### config.mk
export PLATFORM = asap7
export DESIGN_NAME = mmc1_sx
export DESIGN_NICKNAME = d
export VERILOG_FILES = /design/src/rtl/mmc1_sx.sv
export SDC_FILE = /design/constraint.sdc
export NUM_CORES = 1
export LEC_CHECK = 0
export ABC_AREA = 1
export BUFFER_PORTS_ARGS = -buffer_cell BUFx2_ASAP7_75t_R
export CAP_MARGIN = 40
export CORE_UTILIZATION = 51
export CORNER = BC
export DETAILED_ROUTE_END_ITERATION = 7
export PLACE_DENSITY = 0.88
export SETUP_SLACK_MARGIN = 20.0
export SLEW_MARGIN = 20
export SYNTH_ARGS = -nofsm -noshare
export SYNTH_HDL_FRONTEND = slang
export SYNTH_SLANG_ARGS = --single-unit
### constraint.sdc
# times in ps, capacitances in fF
create_clock -name m2 -period 250 [get_ports m2]
set_input_delay 12.5 -clock m2 [delete_from_list [all_inputs] [get_ports m2]]
set_output_delay 12.5 -clock m2 [all_outputs]
set_load 1 [all_outputs]
### src/rtl/mmc1_sx.sv
// MMC1 (SNROM/SOROM/SUROM/SXROM) mapper: serial register load with RMW write filter, outer PRG banking.
// Optional banked PRG-RAM at $6000-$7FFF is built when MMC1_PRG_RAM_EN is defined.
module mmc1_sx #(
   parameter int unsigned ADDR_BITS     = 23,
   parameter int unsigned PRG_ADDR_W    = 19,
   parameter int unsigned CHR_ADDR_W    = 17,
   parameter int unsigned PRG_RAM_BANKS = 4
) (
   input  logic                 m2,
   input  logic                 reset,
   input  logic [15:0]          cpu_addr,
   input  logic [7:0]           cpu_data_in,
   input  logic                 cpu_rw,
   input  logic [13:0]          ppu_addr,
   input  logic                 ppu_rd,
   input  logic                 ppu_wr,
   input  logic                 chr_ram,
   output logic [ADDR_BITS-1:0] prg_addr,
   output logic                 prg_oe,
   output logic                 prg_ram_ce,
   output logic                 prg_ram_we,
   output logic [14:0]          prg_ram_addr,
   output logic [ADDR_BITS-1:0] chr_addr,
   output logic                 chr_ce,
   output logic                 chr_oe,
   output logic                 chr_we,
   output logic                 ciram_ce,
   output logic                 ciram_a10
);

   logic [4:0] shift, control, chr0, chr1, prg;
   logic       last_wr;
   logic       wr_cycle;
   logic [4:0] shift_next;

   assign wr_cycle   = cpu_addr[15] & ~cpu_rw;
   assign shift_next = {cpu_data_in[0], shift[4:1]};

   // last_wr tracks every register write, filtered or not, so RMW dummy writes are dropped
   always_ff @(negedge m2) begin
      if (reset) begin
         shift   <= 5'b10000;
         control <= 5'b01100;
         chr0    <= '0;
         chr1    <= '0;
         prg     <= '0;
         last_wr <= 1'b0;
      end else begin
         last_wr <= wr_cycle;
         if (wr_cycle && !last_wr) begin
            if (cpu_data_in[7]) begin
               shift   <= 5'b10000;
               control <= control | 5'b01100;
            end else if (shift[0]) begin
               case (cpu_addr[14:13])
                  2'd0:    control <= shift_next;
                  2'd1:    chr0    <= shift_next;
                  2'd2:    chr1    <= shift_next;
                  default: prg     <= shift_next;
               endcase
               shift <= 5'b10000;
            end else begin
               shift <= shift_next;
            end
         end
      end
   end

   logic [3:0]           prg_sel;
   logic [18:0]          prg_full;
   logic [ADDR_BITS-1:0] prg_wide;
   logic [4:0]           chr_sel;
   logic [16:0]          chr_full;
   logic [ADDR_BITS-1:0] chr_wide;

   always_comb begin
      prg_sel = {prg[3:1], cpu_addr[14]};
      case (control[3:2])
         2'b10:   prg_sel = cpu_addr[14] ? prg[3:0] : 4'h0;
         2'b11:   prg_sel = cpu_addr[14] ? 4'hF : prg[3:0];
         default: prg_sel = {prg[3:1], cpu_addr[14]};
      endcase
   end

   assign prg_full = {chr0[4], prg_sel, cpu_addr[13:0]};
   assign chr_sel  = control[4] ? (ppu_addr[12] ? chr1 : chr0) : {chr0[4:1], ppu_addr[12]};
   assign chr_full = chr_ram ? {4'b0, ppu_addr[12:0]} : {chr_sel, ppu_addr[11:0]};
   assign prg_wide = ADDR_BITS'(prg_full);
   assign chr_wide = ADDR_BITS'(chr_full);

   // Bits past the implemented widths are zero-filled, never wrapped
   always_comb begin
      prg_addr = '0;
      chr_addr = '0;
      for (int unsigned i = 0; i < ADDR_BITS; i++) begin
         prg_addr[i] = (i < PRG_ADDR_W) ? prg_wide[i] : 1'b0;
         chr_addr[i] = (i < CHR_ADDR_W) ? chr_wide[i] : 1'b0;
      end
   end

   always_comb begin
      case (control[1:0])
         2'd0:    ciram_a10 = 1'b0;
         2'd1:    ciram_a10 = 1'b1;
         2'd2:    ciram_a10 = ppu_addr[10];
         default: ciram_a10 = ppu_addr[11];
      endcase
   end

   assign prg_oe   = cpu_rw & cpu_addr[15];
   assign chr_ce   = ~ppu_addr[13];
   assign ciram_ce = ~ppu_addr[13];
   assign chr_oe   = ~ppu_rd;
   assign chr_we   = chr_ram & ~ppu_wr;

`ifdef MMC1_PRG_RAM_EN
   logic       ram_sel;
   logic [1:0] ram_src;
   logic [1:0] ram_bank;

   assign ram_sel = (cpu_addr[15:13] == 3'b011);
   // Bank follows the CHR select currently latched onto the PPU bus
   assign ram_src = (control[4] && ppu_addr[12]) ? chr1[3:2] : chr0[3:2];

   always_comb begin
      ram_bank = 2'b00;
      if (PRG_RAM_BANKS >= 4)      ram_bank = ram_src;
      else if (PRG_RAM_BANKS == 2) ram_bank = {1'b0, ram_src[1]};
   end

   assign prg_ram_ce   = ram_sel & ~prg[4];
   assign prg_ram_we   = prg_ram_ce & ~cpu_rw;
   assign prg_ram_addr = {ram_bank, cpu_addr[12:0]};
`else
   logic unused_ram_cfg;

   assign unused_ram_cfg = prg[4] ^ (PRG_RAM_BANKS == 0);
   assign prg_ram_ce     = 1'b0;
   assign prg_ram_we     = 1'b0;
   assign prg_ram_addr   = '0;
`endif

endmodule

**Word level (Yosys, flattened, before mapping)**

Index checks and enable logic that the tools add are counted.

- Equal/unequal tests: 6
- $lt $le $gt $ge: 0
- Multipliers: 0
- Shift operators: 0
- Bitwise logic cells: 9
- Muxes and demuxes: 12
- Reductions and logical operators: 12
- Div/mod/pow operators: 0
- Add/subtract/negate cells: 0

Operators with widths:

| kind | count |
|---|---|
| 4-bit 2-to-1 mux | 5 |
| 5-bit 2-to-1 mux | 4 |
| 17-bit 2-to-1 mux | 1 |
| 4-bit AND reduction | 4 |
| 2-bit == test, second input constant | 4 |
| 4-bit one-hot mux with 2 select lines | 1 |
| 1-bit NOT | 6 |
| 2-bit by 1-bit == test with 1-bit output, second input constant | 2 |
| 2-bit logical NOT | 2 |
| 2-bit nonzero test | 2 |
| 1-bit AND | 3 |
| 1-bit one-hot mux with 3 select lines | 1 |
| 3-bit AND reduction | 1 |
| 3-bit OR reduction | 1 |
| 1-bit logical AND | 1 |
| 1-bit logical NOT | 1 |

- Bits in latches: 0
- Input port bits: 44
- Output and inout bits: 69
- RAM bits: 0
- ROM bits: 0
- Register bits after elaboration: 25
- Memories kept: 0
- Word-level logic and storage cells: 46

**Logic depth before layout (Yosys ltp)**

Gate-level depths: netlist of the first run.

- Depth after elaboration: 4
- Mapped depth: 6
- Depth with buffers taken out: 6

==> results of run 1 <==
[synthesized netlist by cell type]
library cell	number	area [um^2]
AND2x2	4	0.350
AND3x1	2	0.175
AO21x1	5	0.437
AO32x1	1	0.117
AOI21x1	21	2.45
BUFx12f	1	0.262
BUFx2	58	4.23
BUFx3	1	0.0875
BUFx4	1	0.102
DFFLQNx1	25	7.29
INVx1	31	1.36
INVx2	2	0.117
INVx3	2	0.146
INVx4	1	0.0875
INVx5	1	0.102
NAND2x1	15	1.31
NAND2x2	1	0.146
NAND3x1	15	2.41
NAND3x2	1	0.292
NOR2x1	12	1.05
NOR2x2	4	0.583
OA211x2	4	0.467
OA21x2	5	0.510
OA22x2	1	0.146
OAI21x1	22	2.57
OR3x1	1	0.0875
TIELOx1	1	0.0437
[layer usage]
metal | part of all wire [%] | wire length [um] | up-vias | track usage (%)
M1 | - | - | 702 | -
M3 | 47 | 191 | 83 | 11.9
M5 | 7.2 | 29 | 14 | 2.71
M7 | 0 | 0 | - | 0
M2 | 37 | 148 | 821 | 12.4
M6 | 0.25 | 1 | 0 | 0.457
M4 | 8.4 | 34 | 65 | 2.27
[worst paths after layout]
| path | slack, ps | cells after the start | to |
|---|---|---|---|
| setup / recovery | -44 | 5 | chr_addr[12] |
| hold / removal | 25 | 0 | chr_addr[0] |
| setup reg to reg | 95 | 5 | chr1[2]$_SDFFE_NP0P_ |
| hold reg to reg | 50 | 3 | chr1[2]$_SDFFE_NP0P_ |
[placed cells by master (no fill, tap or decap), drive strengths merged]
cell	synthesis	routed
BUF	61	49
OAI21	22	22
AO32	1	1
OR3	1	1
AND3	2	2
DFFLQN	25	25
NAND3	16	16
NOR2	16	16
OA211	4	4
OA21	5	5
OA22	1	1
TIELO	1	27
AND2	4	4
INV	37	37
NAND2	16	17
AOI21	21	21
AO21	5	5
[through the flow]
stage	total power, mW	instance area, um^2
after floorplan	0.225	28.1
after global placement	0.221	27.9
after detailed placement	0.222	27.9
after CTS	0.340	29.3
after global routing	0.349	29.4
final	0.339	29.4
[cell families (layout without fill, tap and decap cells)]
kind of cell    Yosys count  after routing  synth area share [%]
other cells               1             27                 0.163
compound gates           59             59                  24.9
buf+inv                  98             86                  24.1
simple gates             55             56                  23.8
flops                    25             25                  27.1
[sequential cells by signal, summed over array words and instances, names as in the netlist]
name	cells
shift	5
chr1	5
control	5
prg	4
last_wr	1
chr0	5
[layout make-up]
class / count / area [um^2] / area share, %
clock buffer: 4 / 0.656 / 2.23
inverter: 37 / 1.84 / 6.25
multi-input combinational: 115 / 13.2 / 45.0
sequential: 25 / 7.29 / 24.8
tap: 52 / 1.52 / 5.16
tie: 27 / 1.18 / 4.02
timing repair buffer: 45 / 3.67 / 12.5
[power groups by stage]
stage                     Clock (mW)  Combinational [mW]  Sequential [mW]
after floorplan                    0              0.0642            0.161
after global placement             0              0.0601            0.161
after detailed placement           0              0.0608            0.161
after CTS                      0.121              0.0628            0.156
after global routing           0.126              0.0662            0.157
final                          0.120              0.0626            0.156
[repair_timing]
| action | in CTS | in global routing |
|---|---|---|
| cloned | 1 | 0 |
| pin swaps | 7 | 1 |
| setup endpoints to repair | 11 | 11 |
| setup buffers | 5 | 1 |
| gates resized for setup | 12 | 0 |
==> results_dict.tcl, run 1 <==
set metrics [dict create \
    drive_gt1_share_pct 30.8 \
    worstPathArrival_ps 282 \
    clock_path_buffers 2 \
    via_per_inst 5.52 \
    drc 0 \
    yosys_warnings 1 \
    final_core_util_pct 57.9 \
    p_clk_share_pct 35.4 \
    dp_worst_setup_slack_ps 1.68 \
    vias 1685 \
    p_sw_mw 0.0929 \
    cap_violations 0 \
    worstPathMaxFanout 3 \
    cts_tree "done" \
    grt_pass1_wl_um 695 \
    rows 26 \
    leakage_nw 17.6 \
    slew_headroom_pct 85.3 \
    cts_root_buf "BUFx2" \
    worstReg2RegStart "shift[0]$_SDFFE_NP0P_" \
    synth.distinct_cells 27 \
    crit_buf_inv 3 \
    violations "negative setup slack" \
    grt_pass1_vias 1668 \
    fin_setup_tns_ps -378 \
    start_util_pct 53.0 \
    status "complete, but fails checks" \
    num_antenna_cells 0 \
    stdcell_count 305 \
    finalSetupViolCount 11 \
    fillers 288 \
    cts_inserted_buffers 3 \
    hold_ws_ps 25.0 \
    syn_area_per_cell_um2 0.113 \
    track_usage_pct 6.06 \
    first_pass_iters 2 \
    grt_overflow_total 0 \
    hold_viol 0 \
    startpoint "control[4]$_SDFFE_NP0P_" \
    crit_chain "INVx2 -> BUFx3 -> AND3x1 -> OA22x2 -> BUFx3" \
    clk_latency_ps 37 \
    clkSinkCount 25 \
    die_area_um2 85.8 \
    grt_max_degree 20 \
    cpPeakStageDelay_ps 46 \
    sw_frac_of_total_pct 27.4 \
    layout.nets 298 \
    htreeDepth 1 \
    cp_slowest_cell "DFFLQNx1" \
    synthCells 238 \
    syn_to_final_growth_pct 9.21 \
    die_x_um 9.26 \
    io-pin-count 113 \
    combPwrFrac_pct 18.5 \
    ir_worst_vdd_v 0.00348 \
    finClkSkew_ps 2.83 \
    slew_violations 0 \
    power_density_nw_per_um2 11500 \
    drtAntennaViolNets 0 \
    first_iter_violations 15 \
    seqPwrFrac_pct 46.1 \
    clk_pin_slew_worst_paths_ps 29 \
    io_buffers 33 \
    p_int_mw 0.246 \
    cp-start-kind "register" \
    rsz0062_at_grt "true" \
    hp-start "ppu_addr[0]" \
    critical_path.top_delay_family "flip-flops" \
    placedCellCount 294 \
    tightest_slew_ps 46.9 \
    dp_hpwl_um 336 \
    hold_buffers 0 \
    wl_um 404 \
    synth_area_um2 26.9 \
    setup_ws_ps -44.0 \
    critical_path.endpoint_type "output pin" \
    synth-seq-cells 25 \
    wire_per_inst_um 1.32 \
    path_class "reg -> out" \
    yosysSeqAreaShare_pct 27.1 \
    crit_top_cell "BUFx3" \
    cp.required_ps 238 \
    fp.coreArea_um2 50.8 \
    worstHoldPathType "in -> out" \
    die_h_um 9.26 \
    place.gp.congestion 0.481 \
]
Power figures use the tool's default switching activity.
==> run 2: changes to the inputs <==
CORE_UTILIZATION = 47   (was 51)
PLACE_DENSITY = 0.82   (was 0.88)
clock period = 330 ps   (was 250 ps; I/O delays follow)
==> run 2 against run 1 <==
  * The run still ends with negative setup slack unresolved
  * Largest power group unchanged
  * Critical path depth unchanged
  * Register-to-register slack gained 71 ps
  * Sequential cell count stayed put
  * Hold slack improved by 8.0 ps
  * Count of clock-buffer cells in the layout unchanged
  * Sequential share of layout area up 0.24 points
  * Total power fell by 30%
  * First-iteration DRC count shrank 6.7%
  * Combinational power decreased by 24%
==> results_dict.tcl, run 2 (same netlist as run 1, synthesis figures left out) <==
set metrics [dict create \
    power_density_nw_per_um2 8110 \
    layout.nets 296 \
    num_antenna_cells 0 \
    crit_top_cell "BUFx3" \
    wl_um 411 \
    cpPeakStageDelay_ps 46 \
    m3RoutedLength_um 190 \
    clkSinkCount 25 \
    final_core_util_pct 53.2 \
    drc 0 \
    dp_hpwl_um 340 \
    worstHoldPathType "in -> out" \
    cap_violations 0 \
    cp-start-kind "register" \
    clk_pin_slew_worst_paths_ps 29 \
    io-pin-count 113 \
    first_pass_iters 2 \
    slew_violations 0 \
    track_usage_pct 5.62 \
    clock_path_buffers 2 \
    final_common_cell "INVx1" \
    status "complete, but fails checks" \
    vias 1696 \
    start_util_pct 49.2 \
    dp_worst_setup_slack_ps 19.1 \
    worstPathArrival_ps 323 \
    hold_viol 0 \
    fillers 302 \
    cts_root_buf "BUFx2" \
    design_area_um2 29.1 \
    rsz0062_at_grt "true" \
    cp_slowest_cell "DFFLQNx1" \
    cts_tree "done" \
    cp.required_ps 314 \
    leakage_nw 17.2 \
    via_per_inst 5.56 \
    totalPowerFinal_mw 0.236 \
    finalSetupViolCount 8 \
    place.gp.congestion 0.490 \
    wire_per_inst_um 1.35 \
    grt_overflow_total 0 \
    setup_ws_ps -9.25 \
    seq_area_um2 7.29 \
    crit_chain "INVx2 -> BUFx3 -> NAND2x2 -> OA211x2 -> BUFx3" \
    die_area_um2 91.5 \
    grt_max_degree 20 \
    ir_worst_vdd_v 0.00216 \
    rows 27 \
    multi_input_area_um2 13.3 \
    slew_headroom_pct 80.4 \
    drtAntennaViolNets 0 \
    layout_common_cells "INVx1, TIELOx1, BUFx2, DFFLQNx1, OAI21x1" \
    critical_path.endpoint_type "output pin" \
    path_class "reg -> out" \
    tightest_slew_ps 62.6 \
    finClkSkew_ps 3.36 \
    cts_inserted_buffers 3 \
    violations "negative setup slack" \
    die_x_um 9.57 \
    grt_pass1_wl_um 679 \
    grt_pass1_vias 1683 \
    postPlaceCellArea_um2 27.7 \
    syn_to_final_growth_pct 8.18 \
    htreeDepth 1 \
    dr_wl_m4_um 46 \
    io_buffers 33 \
    worstPathMaxFanout 4 \
    first_iter_violations 14 \
    fin_setup_tns_ps -40.7 \
    drive_gt1_share_pct 30.7 \
    drt-m2-wl_um 144 \
    fp.coreArea_um2 54.7 \
    die_h_um 9.57 \
    clk_latency_ps 37 \
]
## run 2: changes by cell type in the layout (fill, tap and decap cells not counted), sizes merged
cell / before / now
BUF: 49 / 47
## run 2: per-stage QoR
stage	std cells	hold slack, ps
6_report	305	33.0
5_1_grt	305	33.0
4_1_cts	303	33.0
3_5_place_dp	293	33.0
3_3_place_gp	293	33.0
2_1_floorplan	264	37.0
## run 2: worst paths after layout
check,start,slack (ps),cells past startpoint,endpoint
max,control[4]$_SDFFE_NP0P_,-9,5,chr_addr[14]
min,cpu_addr[10],33,0,prg_addr[10]
max reg2reg,last_wr$_SDFF_NP0_,167,4,chr1[1]$_SDFFE_NP0P_
min reg2reg,chr0[0]$_SDFFE_NP0P_,51,3,chr0[0]$_SDFFE_NP0P_
## run 2: final cells by class
class / count / share of cell area (%)
multi-input cells: 115 / 45.7
flip-flops and latches: 25 / 25.0
repair buffers: 43 / 12.0
inverters: 37 / 6.31
well taps: 54 / 5.41
tie cells: 27 / 4.06
clock buffers: 4 / 1.55
## run 2: timing repair
| item | 4_1_cts | 5_1_grt |
|---|---|---|
| pin swaps | 8 | 5 |
| setup buffers | 5 | 2 |
| gates resized for setup | 13 | 1 |
| gates cloned | 1 | 0 |
| hold buffers | 0 | 0 |
| setup endpoints to repair | 10 | 10 |
## run 2: metal layers
layer | part of all wire [%] | GRT usage [%] | up-vias
M4 | 11 | 2.48 | 61
M5 | 7.1 | 2.35 | 10
M7 | 0 | 0 | -
M1 | - | - | 698
M3 | 46 | 10.8 | 108
M6 | 0 | 0.368 | 0
M2 | 35 | 11.5 | 819
## run 2: report_power, final
part | total (mW) | switching, mW | internal [mW]
Clock | 0.0702 | 0.0370 | 0.0332
Combinational | 0.0476 | 0.0302 | 0.0174
Sequential | 0.118 | 0.00260 | 0.116
Total | 0.236 | 0.0698 | 0.166
## run 2: critical path, delay by kind of cell (launching register included)
kind / cells / cell delay (ps)
AO/OA/AOI/OAI: 1 / 22
buffers and inverters: 3 / 43
flip-flops: 1 / 46
AND/OR/NAND/NOR: 1 / 7
==> run 3: changes to the inputs <==
ABC_AREA = unset   (was 1)
CORE_UTILIZATION = 45   (was 47)
==> run 3 against run 2 <==
  * The flow still finishes with violations (negative setup slack)
  * Largest cell class unchanged
  * Total power decreased by 19%
  * Count of clock-buffer cells in the layout unchanged
  * Combinational power decreased by 45%
  * Critical path depth unchanged
  * Critical endpoint unchanged
  * Clock power decreased by 28%
==> results_dict.tcl, run 3 <==
set metrics [dict create \
    synth.distinct_cells 25 \
    grt_pass1_vias 1561 \
    via_per_inst 5.94 \
    start_util_pct 46.6 \
    crit_buf_inv 2 \
    drive_gt1_share_pct 37.3 \
    path_class "reg -> out" \
    rows 26 \
    power_density_nw_per_um2 7480 \
    cap_violations 0 \
    cts_tree "done" \
    violations "negative setup slack" \
    postPlaceCellArea_um2 24.3 \
    fp.coreArea_um2 50.4 \
    io-pin-count 113 \
    worstPathArrival_ps 322 \
    yosys_warnings 1 \
    layout_common_cells "TIELOx1, BUFx2, DFFLQNx1, INVx1, BUFx3" \
    cpPeakStageDelay_ps 47 \
    design_area_um2 25.5 \
    yosys.area.top_type "DFFLQNx1" \
    place.gp.congestion 0.488 \
    multi_input_area_um2 10.5 \
    synthTopCellsByCount "BUFx2, DFFLQNx1, INVx1" \
    p_clk_share_pct 26.4 \
    seqPwrFrac_pct 60.0 \
    syn_to_final_growth_pct 8.38 \
    num_antenna_cells 0 \
    cts_root_buf "BUFx2" \
    yosysMostFrequentCell "BUFx2" \
    finalSetupViolCount 4 \
    rsz0062_at_grt "true" \
    grt_pass1_wl_um 657 \
    ys.flop_type "DFFLQNx1" \
    cts_inserted_buffers 3 \
    tightest_slew_ps 54.8 \
    yosys-top-cells-area "DFFLQNx1, BUFx2, OA211x2" \
    first_iter_violations 28 \
    fillers 292 \
    clk_pin_slew_worst_paths_ps 26 \
    die_h_um 9.22 \
    ir_worst_vdd_v 0.00178 \
    syn_area_per_cell_um2 0.110 \
    combPwrFrac_pct 13.7 \
    cp-start-kind "register" \
    track_usage_pct 5.82 \
    htreeDepth 1 \
    hold_viol 0 \
    drc 0 \
    cp.required_ps 314 \
    die_x_um 9.22 \
    synthCells 213 \
    seq_area_um2 7.29 \
    grt_overflow_total 0 \
    wire_per_inst_um 1.49 \
    yosysSeqAreaShare_pct 31.0 \
    p_sw_mw 0.0506 \
    dp_hpwl_um 327 \
    clkSinkCount 25 \
    vias 1645 \
    yosys.area.top_type_share_pct 31.0 \
    first_pass_iters 3 \
    synth_compound_area_share_pct 24.8 \
    wl_um 412 \
    finClkSkew_ps 2.97 \
    synth_comb_area_leader "compound AO/OA/AOI/OAI gates" \
    synth_adder_area_share_pct 0 \
    clock_path_buffers 2 \
    ys_async_sr_fraction_pct 0 \
    leakage_nw 15.4 \
    yosys.area_share.simple_pct 19.3 \
    status "complete, but fails checks" \
    cp_slowest_cell "DFFLQNx1" \
    synth_area_um2 23.5 \
    worstHoldPathType "in -> out" \
    drtAntennaViolNets 0 \
    slew_headroom_pct 82.9 \
    synth-seq-cells 25 \
    slew_violations 0 \
    p_int_mw 0.140 \
    worstPathMaxFanout 7 \
    hold_buffers 0 \
    critical_path.top_delay_family "flip-flops" \
    die_area_um2 85.1 \
    setup_ws_ps -8.25 \
    grt_max_degree 14 \
    clk_latency_ps 36 \
    fin_setup_tns_ps -31.2 \
    critical_path.endpoint_type "output pin" \
    crit_chain "INVx2 -> NAND2x2 -> NAND2x1 -> OA211x2 -> BUFx3" \
    sw_frac_of_total_pct 26.5 \
    layout.nets 270 \
    post_synth_xor_area_fraction_pct 0 \
    io_buffers 33 \
]
## run 3: changes by cell type in the layout (fill, tap and decap cells not counted), moves of 4 or more
cell,before,now
OAI21x1,22,4
OA21x2,5,12
NOR2x1,12,6
INVx1,29,23
NAND3x1,15,0
AOI21x1,21,2
OR3x1,1,11
OR4x1,0,4
OA211x2,4,13
AO21x1,5,10
AOI211x1,0,8
NOR2x2,4,0
## run 3: stage by stage
step | std cells | total power, mW | worst slack, ps | utilization (%) | hold WS (ps)
2_1_floorplan | 239 | 0.148 | 29.9 | - | 37.0
3_3_place_gp | 266 | 0.143 | 10.1 | 48.1 | 33.0
3_5_place_dp | 266 | 0.143 | 9.17 | 48.1 | 33.0
4_1_cts | 275 | 0.190 | -7.47 | 50.0 | 33.0
5_1_grt | 277 | 0.194 | -13.6 | 50.5 | 33.0
6_report | 277 | 0.191 | -8.25 | 50.5 | 33.0
## run 3: final timing paths
| path | start | end | slack (ps) | depth (start not counted) |
|---|---|---|---|---|
| setup / recovery | control[4]$_SDFFE_NP0P_ | chr_addr[14] | -8 | 5 |
| hold reg to reg | shift[2]$_SDFFE_NP0P_ | chr0[1]$_SDFFE_NP0P_ | 47 | 1 |
| setup reg to reg | shift[0]$_SDFFE_NP0P_ | control[0]$_SDFFE_NP0P_ | 148 | 3 |
| hold / removal | ppu_addr[8] | chr_addr[8] | 33 | 0 |
## run 3: per-layer routing
metal  vias up  wire length [um]  GRT usage, %  part of all wire, %
M4          84                36          2.52                  8.7
M2         815               151          11.4                   37
M6           0                 0         0.231                    0
M3          86               190          11.4                   46
M5           6                34          2.98                  8.3
M7           -                 0             0                    0
M1         654                 -             -                    -
## run 3: logic make-up after synthesis
logic type / after synthesis
other: 1
buffers and inverters: 88
DFF: 25
and+or+nand+nor: 49
AOI/OAI and AO/OA: 50
## run 3: layout make-up
| class | instances | area share, % |
|---|---|---|
| multi-input combinational | 99 | 41.2 |
| sequential | 25 | 28.6 |
| timing repair buffer | 44 | 13.8 |
| tap | 52 | 5.96 |
| inverter | 26 | 4.64 |
| tie | 27 | 4.64 |
| clock buffer | 4 | 1.15 |
## run 3: power by group through the flow
stage / Clock [mW] / Sequential (mW) / Combinational [mW]
floorplan: 0 / 0.118 / 0.0297
global placement: 0 / 0.118 / 0.0247
detailed placement: 0 / 0.118 / 0.0250
CTS: 0.0502 / 0.114 / 0.0257
global route: 0.0522 / 0.114 / 0.0277
finish: 0.0502 / 0.114 / 0.0261
## run 3: worst reg2reg max path: stages (launching register included)
cell and delay (ps):
DFFLQNx1 61, OR3x1 32, OR5x1 50, OA211x2 32
## run 3: repair_timing
item	4_1_cts	5_1_grt
endpoints found under the setup margin	10	10
gates resized for setup	13	1
pin swaps	8	3
setup buffers	5	2
gates cloned	0	0
